[src/rtl/axil_regfile.sv]
// axil_regfile: AXI4-Lite slave over a byte-strobed register array with per-register commit pulses.
// Define AXIL_REGFILE_ADDR_CHECK_EN to answer out-of-range accesses with SLVERR instead of aliasing.
module axil_regfile #(
    parameter int DATA_W = 32,
    parameter int ADDR_W = 32,
    parameter int DEPTH  = 16
) (
    input  logic                    clk,
    input  logic                    rst,
    input  logic                    AWVALID,
    output logic                    AwREADY,
    input  logic [ADDR_W-1:0]       AWADDR,
    input  logic [2:0]              AWPROT,
    input  logic                    WVALID,
    output logic                    WREADY,
    input  logic [DATA_W-1:0]       WDATA,
    input  logic [DATA_W/8-1:0]     WSTRB,
    output logic                    BVALID,
    input  logic                    BREADY,
    output logic [1:0]              BRESP,
    input  logic                    ARVALID,
    output logic                    ARREADY,
    input  logic [ADDR_W-1:0]       ARADDR,
    input  logic [2:0]              ARPROT,
    output logic                    RVALID,
    input  logic                    RREADY,
    output logic [DATA_W-1:0]       RDATA,
    output logic [1:0]              RRESP,
    output logic [DEPTH*DATA_W-1:0] reg_out,
    output logic [DEPTH-1:0]        wr_pulse
);
    localparam int SW  = DATA_W / 8;
    localparam int OFS = $clog2(SW);
    localparam int IW  = $clog2(DEPTH);
`ifdef AXIL_REGFILE_ADDR_CHECK_EN
    localparam bit CHK = 1'b1;
`else
    localparam bit CHK = 1'b0;
`endif

    function automatic logic [IW-1:0] idx_of(input logic [ADDR_W-1:0] a);
        return a[OFS +: IW];
    endfunction

    function automatic logic oor_of(input logic [ADDR_W-1:0] a);
        return CHK && (|(a >> (OFS + IW)));
    endfunction

    logic              aw_held_q, aw_held_d, w_held_q, w_held_d, rdy_q;
    logic [ADDR_W-1:0] aw_addr_q, aw_addr_d;
    logic [DATA_W-1:0] w_data_q, w_data_d;
    logic [SW-1:0]     w_strb_q, w_strb_d;
    logic              bvalid_q, bvalid_d, rvalid_q, rvalid_d;
    logic [1:0]        bresp_q, bresp_d, rresp_q, rresp_d;
    logic [DATA_W-1:0] rdata_q, rdata_d;
    logic [DATA_W-1:0] regs_q [DEPTH];
    logic [DATA_W-1:0] regs_d [DEPTH];
    logic [DEPTH-1:0]  pulse_q, pulse_d;
    logic              aw_hs, w_hs, ar_hs, commit, w_oor;
    logic [ADDR_W-1:0] w_addr;
    logic [DATA_W-1:0] w_data;
    logic [SW-1:0]     w_strb;
    logic [IW-1:0]     w_idx;
    logic              unused;

    // rdy_q keeps the READY outputs low until the first edge after reset release
    assign AwREADY  = rdy_q && !aw_held_q && !bvalid_q;
    assign WREADY   = rdy_q && !w_held_q && !bvalid_q;
    assign ARREADY  = rdy_q && !rvalid_q;
    assign BVALID   = bvalid_q;
    assign BRESP    = bresp_q;
    assign RVALID   = rvalid_q;
    assign RDATA    = rdata_q;
    assign RRESP    = rresp_q;
    assign wr_pulse = pulse_q;
    assign unused   = ^{AWPROT, ARPROT};

    assign aw_hs  = AWVALID && AwREADY;
    assign w_hs   = WVALID && WREADY;
    assign ar_hs  = ARVALID && ARREADY;
    assign commit = (aw_held_q || aw_hs) && (w_held_q || w_hs);
    assign w_addr = aw_held_q ? aw_addr_q : AWADDR;
    assign w_data = w_held_q ? w_data_q : WDATA;
    assign w_strb = w_held_q ? w_strb_q : WSTRB;
    assign w_idx  = idx_of(w_addr);
    assign w_oor  = oor_of(w_addr);

    for (genvar i = 0; i < DEPTH; i++) begin : g_out
        assign reg_out[i*DATA_W +: DATA_W] = regs_q[i];
    end

    always_comb begin
        aw_held_d = commit ? 1'b0 : aw_hs ? 1'b1 : aw_held_q;
        w_held_d  = commit ? 1'b0 : w_hs ? 1'b1 : w_held_q;
        aw_addr_d = aw_hs ? AWADDR : aw_addr_q;
        w_data_d  = w_hs ? WDATA : w_data_q;
        w_strb_d  = w_hs ? WSTRB : w_strb_q;
        bvalid_d  = commit || (bvalid_q && !BREADY);
        bresp_d   = commit ? (w_oor ? 2'b10 : 2'b00) : bresp_q;
        rvalid_d  = ar_hs || (rvalid_q && !RREADY);
        rresp_d   = ar_hs ? (oor_of(ARADDR) ? 2'b10 : 2'b00) : rresp_q;
        rdata_d   = ar_hs ? (oor_of(ARADDR) ? '0 : regs_q[idx_of(ARADDR)]) : rdata_q;
        regs_d    = regs_q;
        pulse_d   = '0;
        if (commit && !w_oor) begin
            for (int k = 0; k < SW; k++)
                if (w_strb[k]) regs_d[w_idx][8*k +: 8] = w_data[8*k +: 8];
            pulse_d[w_idx] = |w_strb;
        end
    end

    always_ff @(posedge clk or negedge rst) begin
        if (!rst) begin
            rdy_q     <= 1'b0;
            aw_held_q <= 1'b0;
            w_held_q  <= 1'b0;
            aw_addr_q <= '0;
            w_data_q  <= '0;
            w_strb_q  <= '0;
            bvalid_q  <= 1'b0;
            bresp_q   <= 2'b00;
            rvalid_q  <= 1'b0;
            rresp_q   <= 2'b00;
            rdata_q   <= '0;
            pulse_q   <= '0;
            for (int i = 0; i < DEPTH; i++) regs_q[i] <= '0;
        end else begin
            rdy_q     <= 1'b1;
            aw_held_q <= aw_held_d;
            w_held_q  <= w_held_d;
            aw_addr_q <= aw_addr_d;
            w_data_q  <= w_data_d;
            w_strb_q  <= w_strb_d;
            bvalid_q  <= bvalid_d;
            bresp_q   <= bresp_d;
            rvalid_q  <= rvalid_d;
            rresp_q   <= rresp_d;
            rdata_q   <= rdata_d;
            pulse_q   <= pulse_d;
            regs_q    <= regs_d;
        end
    end
endmodule

[config.mk]
export PLATFORM = asap7
export DESIGN_NAME = axil_regfile
export DESIGN_NICKNAME = d
export VERILOG_FILES = /design/src/rtl/axil_regfile.sv
export SDC_FILE = /design/constraint.sdc
export NUM_CORES = 1
export LEC_CHECK = 0
export BUFFER_PORTS_ARGS = -buffer_cell BUFx2_ASAP7_75t_R
export CORE_MARGIN = 1
export CORE_UTILIZATION = 45
export CORNER = TC
export DETAILED_ROUTE_END_ITERATION = 16
export GPL_TIMING_DRIVEN = 0
export PLACE_DENSITY = 0.68
export SYNTH_ARGS = -nofsm -noshare
export SYNTH_HDL_FRONTEND = slang
export SYNTH_SLANG_ARGS = --single-unit
[constraint.sdc]
# times in ps, capacitances in fF
create_clock -name clk -period 680 [get_ports clk]
set_clock_uncertainty 10 [all_clocks]
set_input_delay 68 -clock clk [delete_from_list [all_inputs] [get_ports clk]]
set_output_delay 68 -clock clk [all_outputs]
set_load 5 [all_outputs]
Word-level counts from Yosys, hierarchy flattened --
Cells that the tools add are included.
Storage, ports and cells: register bits 607, output and inout bits 569
Cells by class: order comparisons 5, mux-type cells 32, bitwise gates (word level) 3, reduce and logical (&&, ||, !) cells 26
Operators by type and width (count):
- $mux 512 | 7
- $bwmux 512 | 4
- $demux 32 s4 | 4
- $bmux 32 s4 | 1
- $mux 32 | 4
- $mux 16 | 2
- $mux 24 | 1
- $and 16x16->16 | 1
- $logic_and 1x1->1 | 13
- $ge 5x5->1 const B | 2
- $not 4->5 | 2
- $mux 8 | 1
- $logic_not 1->1 | 6
- $mux 6 | 1
- $lt 4x5->1 const B | 1
- $lt 5x1->1 const B | 1
- $mux 1 | 5
- $demux 1 s4 | 1
- $ge 4x1->1 const B | 1
- $logic_or 1x1->1 | 4
- $mux 4 | 1
- $reduce_bool 2->1 | 2
- $reduce_or 4->1 | 1

Depth between registers and ports, before layout --
Gate-level depths: netlist of the first run.
depth after elaboration 17, mapped depth 9, depth with buffers taken out 5

Worst setup path before layout of the first run --
No wires, ideal clock.
path kind flip-flop to flip-flop, start point reg aw_held_q, end point reg regs_q, in the netlist reg_out[48], arrival 272.6 ps, required time 641.9 ps, setup slack 369.4 ps, stages on the path, launching flop included 9, path buffers 3, period minus slack after synthesis 310.6 ps, path through DFFASRHQNx1 > INVx2 > AO22x1 > BUFx3 > AND3x1 > BUFx3 > BUFx6f > NAND2x1 > AOI21x1
Between the ends: cells in the longest elaborated chain, start to end 14, elaborated cells between the ends (all ways) 27
RTL lines:
- from (decl) | RTL line 49 | logic aw_held_q, aw_held_d, w_held_q, w_held_d, rdy_q;
- from (signal assigned) | RTL line 129 | aw_held_q <= aw_held_d;
- $mux 6 | RTL line 82 | assign w_addr = aw_held_q ? aw_addr_q : AWADDR;
- $not 4->5 (not written as such) | RTL line 107 | if (w_strb[k]) regs_d[w_idx][8*k +: 8] = w_data[8*k +: 8];
- $demux 32 s4 | RTL line 107
- $bwmux 512 | RTL line 107
- $mux 512 | RTL line 107
- $mux 512 | RTL line 105 | if (commit && !w_oor) begin
- $bwmux 512 | RTL line 107
- $mux 512 | RTL line 107
- $mux 512 | RTL line 105
- $bwmux 512 | RTL line 107
- $mux 512 | RTL line 107
- $mux 512 | RTL line 105
- $bwmux 512 | RTL line 107
- $mux 512 | RTL line 107
- to (signal assigned) | RTL line 140 | regs_q <= regs_d;
- to (decl) | RTL line 56 | logic [DATA_W-1:0] regs_q [DEPTH];
Parallel ways exist; a longest one is shown, timed or not. The select of a mux whose other input is x is not followed. A chain may end at the register's enable or synchronous reset.

Worst setup path after layout of the first run --
start point reg rdy_q, end point reg rdata_q[21], in the netlist RDATA[21]
Between the ends: cells in the longest elaborated chain, start to end 2
RTL lines:
- from (decl) | RTL line 49
- from (signal assigned) | RTL line 114 | rdy_q <= 1'b0;
- from (signal assigned) | RTL line 128 | rdy_q <= 1'b1;
- $logic_and 1x1->1 | RTL line 69 | assign ARREADY = rdy_q && !rvalid_q;
- $logic_and 1x1->1 | RTL line 80 | assign ar_hs = ARVALID && ARREADY;
- to (signal assigned) | RTL line 138 | rdata_q <= rdata_d;
- to (decl) | RTL line 55 | logic [DATA_W-1:0] rdata_q, rdata_d;
Every way passes these cells.

==> summary.txt, run 1 <==
Worst hold path
  • Hold depth: 5
  • Min-delay worst type: in2reg
  • Hold EP: w_data_q[0]
  • Hold Crit Start: WDATA[0]

Worst setup path
  • Critical path arrival: 455 ps
  • Worst Setup Path Type: reg2reg
  • Reg-to-Reg Start: rdy_q
  • R2R Setup Slk: about 300 ps
  • Worst path slowest cell: AND3x1
  • CP startpoint kind: flop
  • CP Cell Sequence: INVx1 -> AND3x1 -> NAND2x1 -> BUFx2 -> OR4x1 -> OA211x2
  • Crit path required time: 757 ps
  • Max FO, Critical Path: 10
  • Critical R2R Capture: RDATA[21]
  • R2R depth: 6
  • Worst path max stage delay: 65 ps
  • CP endpoint kind: flop

Final layout
  • Post-route insts no fill: around 5,000
  • Final net count: 4,916
  • FILL cells: 5,993
  • Layout area overhead: 21.5%
  • ANT cells: 0
  • Share of cells above drive strength 1: 34.7%

Logic synthesis
  • #FFs+latches synth: 605
  • Adder-cell share of the synthesized area: 0%
  • Synth Flop Type: DFFASRHQNx1
  • Synth warn: 1
  • Synth async-reset ratio: 100%
  • Xor-xnor portion of the synthesized cell area: 0%
  • Post-Syn Area: 485 um2
  • Simple-gate share of the synthesized area: 20.9%
  • Mapped Cells: 3,448
  • Area fraction in compound gates after synthesis: 21.3%
  • Avg Inst Size Synth: 0.141 um2
  • Largest family of logic cells by synthesized area: compound AO/OA/AOI/OAI gates
  • Post-synth cell types: 40
  • Sequential-to-total area share from yosys stat: between 40 and 50%

Floorplan
  • Die Wd: 34.8 um
  • Num rows: around 120
  • Initial Utilization: between 40% and 50%
  • Core Region: 1070 um2
  • Die footprint: 1210 um2
  • Ports: 682
  • Die height: roughly 35 um

Timing
  • Max-slew headroom: 20.1%
  • Fmax: 2640 MHz
  • Final setup violation count: 0
  • Minimum clock period after layout: 379 ps
  • RSZ-0062 raised after global routing: false
  • Final slew viol count: 0
  • Final Hold Viols: 0
  • Tcrit/Tclk final: 55.7%
  • Worst Tran Pin Value: 256 ps
  • Final TNS setup: 0 ps

Power
  • PwrDens: 9480 nW/um2
  • Max VDD drop: 5090 uV
  • Switching pwr: 2.58 mW
  • Leakage power: 471 nW
  • Internal power: 3.01 mW
  • Sequential share of power: between 30% and 40%
  • Logic pwr share: 49.9%
  • Switching Share: 46.1%
  • Clock power frac: between 10% and 20%

Detailed routing
  • DR vias/cell: 8.17
  • # DRC: 0
  • DR WL/cell: 3.53 um
  • Initial DRC Count: about 1,100
  • Remaining antenna violation count: 0
  • Via count: 41,900
  • Post-Route WL: about 18 mm
  • DR pass1 iterations: 4

GRT
  • GRT Overall Usage: around 17%
  • First-pass GRT wire length: roughly 24 mm
  • GRT Residual Overflow: 0
  • Vias in the first global route: approximately 34,000
  • Pin count of the biggest net entering global routing: 97

Clock tree
  • Clock sink count: 605
  • CTS H-tree depth: 2
  • Clock Path Buffers: 3
  • Clock Latency Late Sink: 101 ps
  • Clock Tree Root: BUFx8
  • Setup Buffers After CTS: 0
  • CTS buffer count: 36
  • Post-CTS sizing: 0
  • CTS clk-pin slew, worst paths: 19 ps
  • CTS tree: done

Placement
  • I/O Buffers: roughly 610
  • Placed Cells: 4,979
  • HPWL after DPL: approximately 15 mm
  • Placer Congestion: 0.638

Outcome
  • Status: finished, final reports clean

Flow run
  • Max Cap Violations: 0
==> power by group through the flow <==
stage | sequential (mW) | combinational, mW | clock, mW
6_report | 1.98 | 2.78 | 0.816
5_1_grt | 2.00 | 2.85 | 0.841
4_1_cts | 1.98 | 2.76 | 0.810
3_5_place_dp | 2.00 | 2.74 | 0
3_3_place_gp | 2.02 | 2.72 | 0
2_1_floorplan | 1.93 | 1.93 | 0
==> timing repair <==
action | CTS | global route
endpoints found under the setup margin | 0 | 0
endpoints found under the hold margin | 72 | 0
hold buffers | 89 | 0
==> worst max-delay path: cells and delay by family (launching register included) <==
family | cells | cell delay (ps)
AOI/OAI and AO/OA | 1 | 46
buffers and inverters | 2 | 85
DFF | 1 | 56
and+or+nand+nor | 3 | 159
==> worst max path at each step <==
| stage | startpoint | end | slack, ps | cells after the start |
|---|---|---|---|---|
| global placement | rst | reg_out[41] | -588 | 1 |
| finish | rdy_q | RDATA[21] | 301 | 6 |
| CTS | aw_held_q | AwREADY | 302 | 4 |
| floorplan | aw_held_q | reg_out[48] | 369 | 8 |
| detailed placement | ARADDR[4] | RDATA[17] | 294 | 7 |
| global route | aw_held_q | AwREADY | 297 | 4 |
==> kinds of logic after synthesis <==
kind of cell	count (synthesis)
AOI/OAI and AO/OA	940
buffers and inverters	844
other	2
and+or+nand+nor	1057
DFF	605
==> flip-flops by register name, indices dropped and copies added, names as in the netlist, 4 cells and up <==
register   flops
reg_out      512
w_data_q      32
RDATA         32
w_strb_q       4
aw_addr_q      4
wr_pulse      16
==> layer usage <==
layer	vias to the layer above	GRT usage [%]	wire [um]
M1	13400	-	-
M3	4363	34.8	8680
M4	589	5.88	2790
M7	-	0	3
M6	2	0.161	37
M2	23500	40.3	5980
M5	17	3.59	628
==> layout by cell type (no fill, tap or decap), drive strengths merged, types with 5 or more instances in the layout <==
cell type,netlist,layout
AND2,49,49
NOR2,73,73
OA211,237,237
AO21,133,133
OR5,23,23
BUF,266,1024
OA21,258,258
AO22,5,5
NAND2,484,484
OR3,18,18
OR2,35,35
AND5,28,28
AO221,9,9
AND4,41,41
DFFASRHQN,605,605
AND3,278,278
AOI21,279,279
AOI211,7,7
INV,578,593
AO32,6,6
TIEHI,1,606
OR4,24,24
==> cells in the mapped netlist, drive strengths merged, types with 6 or more instances <==
library cell,number,area [um2]
AO21,133,11.7
OR5,23,2.68
OR2,35,3.06
OR4,24,2.45
OA21,258,26.3
AND3,278,24.3
BUF,266,25.2
AO221,9,1.31
OA211,237,27.6
AND5,28,8.16
NOR2,73,6.44
AO32,6,0.714
DFFASRHQN,605,229
AOI211,7,1.22
AND2,49,4.52
AND4,41,4.18
OR3,18,1.57
AOI21,279,32.5
INV,578,25.3
NAND2,484,43.4
==> per-stage QoR <==
stage	hold WS, ps	worst slack (ps)	instance area, um2	utilization (%)	power, mW
3_3_place_gp	47.4	-588	565	52.7	4.74
2_1_floorplan	36.8	369	511	-	3.86
3_5_place_dp	48.0	294	568	53.0	4.74
4_1_cts	4.98	302	589	55.0	5.54
5_1_grt	6.71	297	589	55.0	5.70
6_report	11.9	301	589	55.0	5.58
==> layout make-up <==
cell class / count / area [um2] / area share (%)
Buffer: 266 / 25.2 / 4.29
Clock buffer: 49 / 13.1 / 2.22
Clock inverter: 15 / 1.37 / 0.233
Inverter: 578 / 25.3 / 4.30
Multi-Input combinational cell: 1997 / 205 / 34.7
Sequential cell: 605 / 229 / 38.9
Tap cell: 303 / 8.84 / 1.50
Tie cell: 610 / 26.7 / 4.53
Timing Repair Buffer: 709 / 54.3 / 9.23
Note: power is estimated with default switching activity, not from simulation.
==> run 2: changes to the inputs <==
Settings changed: ABC_AREA from default to 1, PLACE_DENSITY 0.68 to 0.69.
Clock period 680 ps to 340 ps, I/O delays scaled along.
==> summary.txt, run 2 <==
Outcome
  • Status: finished with violations
  • Failing checks: setup timing

Detailed routing
  • DR WL/cell: around 3.6 um
  • Post-Route WL: 22.8 mm
  • # DRC: 0
  • Via count: roughly 50,000
  • Initial DRC Count: between 800 and 900
  • DR vias/cell: 7.79
  • DR pass1 iterations: 4
  • Remaining antenna violation count: 0

Clock tree
  • CTS H-tree depth: 2
  • Clock Latency Late Sink: 102 ps
  • CTS clk-pin slew, worst paths: 18 ps
  • CTS buffer count: 38
  • Clock Tree Root: BUFx8
  • Clock sink count: 605
  • CTS tree: done
  • Clock Path Buffers: 3

Worst setup path
  • Crit path required time: a little over 400 ps
  • Reg-to-Reg Start: aw_held_q
  • Worst path max stage delay: 72 ps
  • Critical path arrival: 429 ps
  • CP startpoint kind: flop
  • Worst path slowest cell: DFFASRHQNx1
  • Max FO, Critical Path: 6
  • CP dominant cell by count: BUFx6f
  • CP bufs+invs: 5
  • CP endpoint kind: flop
  • R2R Setup Slk: -19 ps
  • Worst Setup Path Type: reg2reg
  • R2R depth: 11
  • CP Cell Sequence: BUFx6f -> NAND2x2 -> OAI21x1 -> BUFx3 -> NOR2x2 -> NAND2x2 -> INVx5 -> BUFx6f -> BUFx6f -> AOI21x1 -> NOR2x1
  • CP delay by family, top: buffers and inverters
  • Critical R2R Capture: reg_out[284]

Timing
  • Final slew viol count: 0
  • Fmax: 2780 MHz
  • Setup ws final: -19.1 ps
  • Final setup violation count: 474
  • Worst hold slack: 10.5 ps
  • Max-slew headroom: 35.9%
  • Minimum clock period after layout: 359 ps
  • Tcrit/Tclk final: 106%
  • Worst Tran Pin Value: 205 ps
  • RSZ-0062 raised after global routing: true
  • Final Hold Viols: 0

Logic synthesis
  • Share of the synthesized area in the top cell type: 38.1%
  • Synth async-reset ratio: 100%
  • Synth top area cells: DFFASRHQNx1 (38%), AOI21x1 (14%), NOR3x1 (14%), NOR2x1 (10%), NAND2x1 (5.6%)
  • Sequential-to-total area share from yosys stat: 38.1%
  • #FFs+latches synth: 605
  • Avg Inst Size Synth: between 0.1 and 0.15 um2
  • Synth warn: 1
  • Cell taking the most area after synthesis: DFFASRHQNx1
  • Mapped Cells: about 4,300
  • Most frequent cells after synthesis: AOI21x1 (739), NOR2x1 (702), DFFASRHQNx1 (605)
  • Synth Flop Type: DFFASRHQNx1
  • Post-Syn Area: approximately 600 um2
  • Most frequent cell after synthesis: AOI21x1
  • Post-synth cell types: 29

Floorplan
  • Core Region: 1330 um2
  • Ports: 682
  • Die footprint: between 1000 and 1500 um2
  • Die Wd: roughly 39 um
  • Num rows: ~140
  • Die height: 38.6 um
  • Initial Utilization: a little under half

GRT
  • GRT Overall Usage: 17.4%
  • Pin count of the biggest net entering global routing: 99
  • GRT Residual Overflow: 0
  • First-pass GRT wire length: 29.6 mm
  • Vias in the first global route: 40,400

Final layout
  • FILL cells: 6,976
  • Most common cell after layout, fill and taps aside: BUFx2
  • Layout area overhead: 29.3%
  • Share of cells above drive strength 1: 27.5%
  • ANT cells: 0
  • Final net count: 6,111
  • Multi-input logic area: roughly 320 um2
  • Seq. cell area: 229 um2
  • Max reg flops: around 510
  • Commonest non-fill, non-tap cells in the layout: BUFx2 (928), AOI21x1 (739), NOR2x1 (702), TIEHIx1 (606), DFFASRHQNx1 (605)

Power
  • PwrDens: 19,500 nW/um2
  • Max VDD drop: 7000 uV
  • Leakage power: slightly above 600 nW
  • Final Power: 15.1 mW

Worst hold path
  • Hold depth: 7
  • Hold Crit Start: BREADY
  • Hold EP: BVALID
  • Min-delay worst type: in2reg

Placement
  • HPWL after DPL: 17.0 mm
  • Placer Congestion: 0.633
  • I/O Buffers: about 600

Flow run
  • Max Cap Violations: 0
[run 2: cell types whose count changed in the layout (fill, tap and decap cells not counted), moves of 83 or more]
cell	previous run	this run
BUFx6f	35	139
NAND2x1	465	382
OA21x2	258	28
NOR3x2	0	89
AOI21x1	279	739
OA211x2	237	0
NOR2x1	72	702
BUFx12f	5	138
AND3x1	277	5
NOR3x1	0	423
BUFx2	825	928
[run 2: worst max path at each step]
stage	from	end	slack (ps)	cells past startpoint
after floorplan	BVALID	reg_out[156]	11	9
after global placement	rst	reg_out[7]	-947	1
after detailed placement	aw_held_q	reg_out[187]	-39	9
after CTS	aw_held_q	reg_out[258]	-9	10
after global routing	aw_held_q	reg_out[360]	-29	10
final	aw_held_q	reg_out[284]	-19	11
[run 2: worst reg2reg max path, stage delays in order, from the launching register on]
cell	delay [ps]
DFFASRHQNx1	72
BUFx6f	31
NAND2x2	15
OAI21x1	29
BUFx3	36
NOR2x2	26
NAND2x2	29
INVx5	19
BUFx6f	23
BUFx6f	24
AOI21x1	14
NOR2x1	12
[run 2: area by class of cell]
class                      count  area share (%)
clock inverter                 8          0.0957
inverter                     596            3.53
tap                          338            1.27
tie                          610            3.43
sequential                   605            29.5
clock buffer                  62            2.04
timing repair buffer        1008            11.6
buffer                       406            7.41
multi-input combinational   2733            41.1
[run 2: logic make-up (layout without fill, tap and decap cells)]
group | Yosys count | after routing | share of synthesized area, %
compound gates | 1099 | 1099 | 20.8
simple gates | 1634 | 1634 | 30.3
buf+inv | 1006 | 2080 | 10.7
other cells | 2 | 610 | 0.0145
flops | 605 | 605 | 38.1
[run 2: per-layer routing]
layer	global-route usage [%]	vias to the layer above	routed length [um]
M2	36.7	28000	7080
M1	-	16300	-
M7	0.310	-	65
M3	35.5	4578	11100
M4	8.19	667	3560
M5	4.57	14	983
M6	0.0249	14	5
[run 2: metrics by stage]
stage / area (um2) / TNS, ps / instances / setup WS [ps] / util [%]
floorplan: 628 / 0 / 4954 / 11.2 / -
global placement: 682 / -524672 / 5903 / -947 / 51.3
detailed placement: 686 / -9836 / 5911 / -39.1 / 51.5
CTS: 745 / -587 / 6273 / -9.08 / 56.0
global route: 777 / -8333 / 6366 / -29.4 / 58.4
finish: 777 / -3785 / 6366 / -19.1 / 58.4
[run 2: power breakdown]
group          switching [mW]  internal, mW
registers               0.380          3.20
clock network           0.832         0.982
logic                    6.64          3.10
total                    7.85          7.28
[run 2: repair_timing]
item	4_1_cts	5_1_grt
setup endpoints to repair	544	580
gates resized for setup	419	347
setup buffers	79	53
gates cloned	29	41
hold buffers	188	0
hold endpoints to repair	381	0
pin swaps	61	80
==> run 3: changes to the inputs <==
Settings changed: CTS_BUF_LIST from default to BUFx8_ASAP7_75t_R.
==> summary.txt, run 3 (synthesis gave the netlist of run 2 again) <==
Timing
  • Final slew viol count: 0
  • Worst Tran Pin Value: ~210 ps
  • Fmax: 2720 MHz
  • Final setup violation count: around 520
  • RSZ-0062 raised after global routing: true
  • Tcrit/Tclk final: 108%
  • Worst hold slack: 13.4 ps
  • Setup ws final: -27.2 ps
  • Max-slew headroom: between 30% and 40%
  • Minimum clock period after layout: 367 ps
  • Final Hold Viols: 0

Floorplan
  • Core Region: 1330 um2
  • Initial Utilization: 45.2%
  • Die height: 38.6 um
  • Die Wd: between 30 and 40 um
  • Ports: around 700
  • Num rows: between 100 and 150
  • Die footprint: roughly 1500 um2

Clock tree
  • Clock sink count: between 600 and 700
  • CTS clk-pin slew, worst paths: 16 ps
  • CTS tree: done
  • Clock Latency Late Sink: 100 ps
  • CTS H-tree depth: 3
  • CTS buffer count: 78
  • Clock Path Buffers: 3
  • Clock Tree Root: BUFx8

Placement
  • I/O Buffers: between 600 and 700
  • Dpl cell area: just under 700 um2
  • HPWL after DPL: between 15 and 20 mm
  • Placer Congestion: 0.633

Detailed routing
  • Post-Route WL: 23.0 mm
  • Initial DRC Count: 933
  • DR pass1 iterations: 5
  • # DRC: 0
  • Via count: 50,000
  • Remaining antenna violation count: 0
  • DR WL/cell: 3.57 um
  • DR vias/cell: around 7.7

Worst setup path
  • Worst Setup Path Type: reg2reg
  • Max FO, Critical Path: 5
  • CP endpoint: reg_out[222]
  • R2R depth: 12
  • Reg-to-Reg Start: aw_held_q
  • Critical path arrival: roughly 430 ps
  • CP endpoint kind: flop
  • Critical R2R Capture: reg_out[222]
  • CP startpoint kind: flop
  • Worst setup path start: aw_held_q
  • R2R Setup Slk: -27 ps
  • Crit path required time: 407 ps

Power
  • Clock power frac: 12.3%
  • Final Power: 15.4 mW
  • Logic pwr share: 64.5%
  • Internal power: 7.38 mW
  • Leakage power: 620 nW
  • Switching pwr: 8.00 mW
  • Sequential share of power: between 20% and 30%
  • Switching Share: between 50 and 60%
  • PwrDens: 19,400 nW/um2
  • Max VDD drop: 6990 uV

GRT
  • Pin count of the biggest net entering global routing: between 90 and 100
  • Vias in the first global route: 41,200
  • GRT Residual Overflow: 0
  • GRT Overall Usage: between 10% and 20%
  • First-pass GRT wire length: 30.1 mm

Final layout
  • Max reg flops: around 500
  • ANT cells: 0
  • Share of cells above drive strength 1: 29.2%
  • Final net count: around 6,200
  • Commonest non-fill, non-tap cells in the layout: BUFx2 (916), AOI21x1 (739), NOR2x1 (702), TIEHIx1 (606), DFFASRHQNx1 (605)
  • Layout Cell Area excl Fill: 794 um2
  • Post-layout util: 59.6%
  • Most common cell after layout, fill and taps aside: BUFx2
  • Layout area overhead: 32.0%

Outcome
  • Status: finished with violations
  • Failing checks: setup timing

Flow run
  • Max Cap Violations: 0

Worst hold path
  • Hold depth: 7
  • Min-delay worst type: in2reg
run 3: cell type report:
class                   instances  area (um2)
tie cells                     610        26.7
clock inverters                42        2.06
repair buffers               1029        97.1
flip-flops and latches        605         229
multi-input cells            2733         328
fillers                      6908         537
well taps                     338        9.86
clock buffers                 102        17.8
plain buffers                 399        54.5
inverters                     596        27.7
run 3: worst min path at each step:
stage                start      endpoint
finish              BREADY        BVALID
detailed placement     rst  wr_pulse[12]
floorplan              rst        BVALID
global placement    BREADY        BVALID
global route        BREADY        BVALID
CTS                 BREADY        BVALID
run 3: what timing repair did:
action	CTS	global route
pin swaps	89	153
endpoints found under the hold margin	379	0
setup endpoints to repair	537	575
hold buffers	184	0
gates resized for setup	564	345
setup buffers	98	60
cloned	44	32
run 3: worst max-delay path, stage by stage (launching register included):
cell         delay (ps)
DFFASRHQNx1          72
BUFx3                35
NAND2x2              13
OAI21x1              27
BUFx6f               28
NAND2x2              17
INVx3                17
NAND2x2              17
BUFx6f               24
BUFx12f              20
BUFx12f              18
NOR3x2               18
NOR2x1               13
run 3: per-stage QoR:
step | worst slack [ps] | TNS [ps] | cells
after global placement | -947 | -524672 | 5903
after detailed placement | -39.1 | -9836 | 5911
final | -27.2 | -6184 | 6454
after CTS | -19.3 | -2368 | 6378
after floorplan | 11.2 | 0 | 4954
after global routing | -31.2 | -10551 | 6454
run 3: per-layer routing:
metal | part of all wire (%) | wire length, um | vias to the layer above | GRT usage, %
M7 | 0.31 | 71 | - | 0.448
M6 | 0.065 | 15 | 14 | 0.0124
M5 | 4.6 | 1060 | 28 | 5.22
M4 | 16 | 3720 | 754 | 9.01
M3 | 49 | 11200 | 4657 | 36.0
M2 | 30 | 6960 | 28100 | 36.5
M1 | - | - | 16400 | -
run 3: power groups by stage:
stage | Sequential [mW] | Clock, mW | Combinational, mW
after floorplan | 3.57 | 0 | 6.33
final | 3.58 | 1.89 | 9.92
after detailed placement | 3.62 | 0 | 8.46
after global routing | 3.62 | 1.95 | 10.2
after global placement | 3.64 | 0 | 8.38
after CTS | 3.57 | 1.87 | 9.29
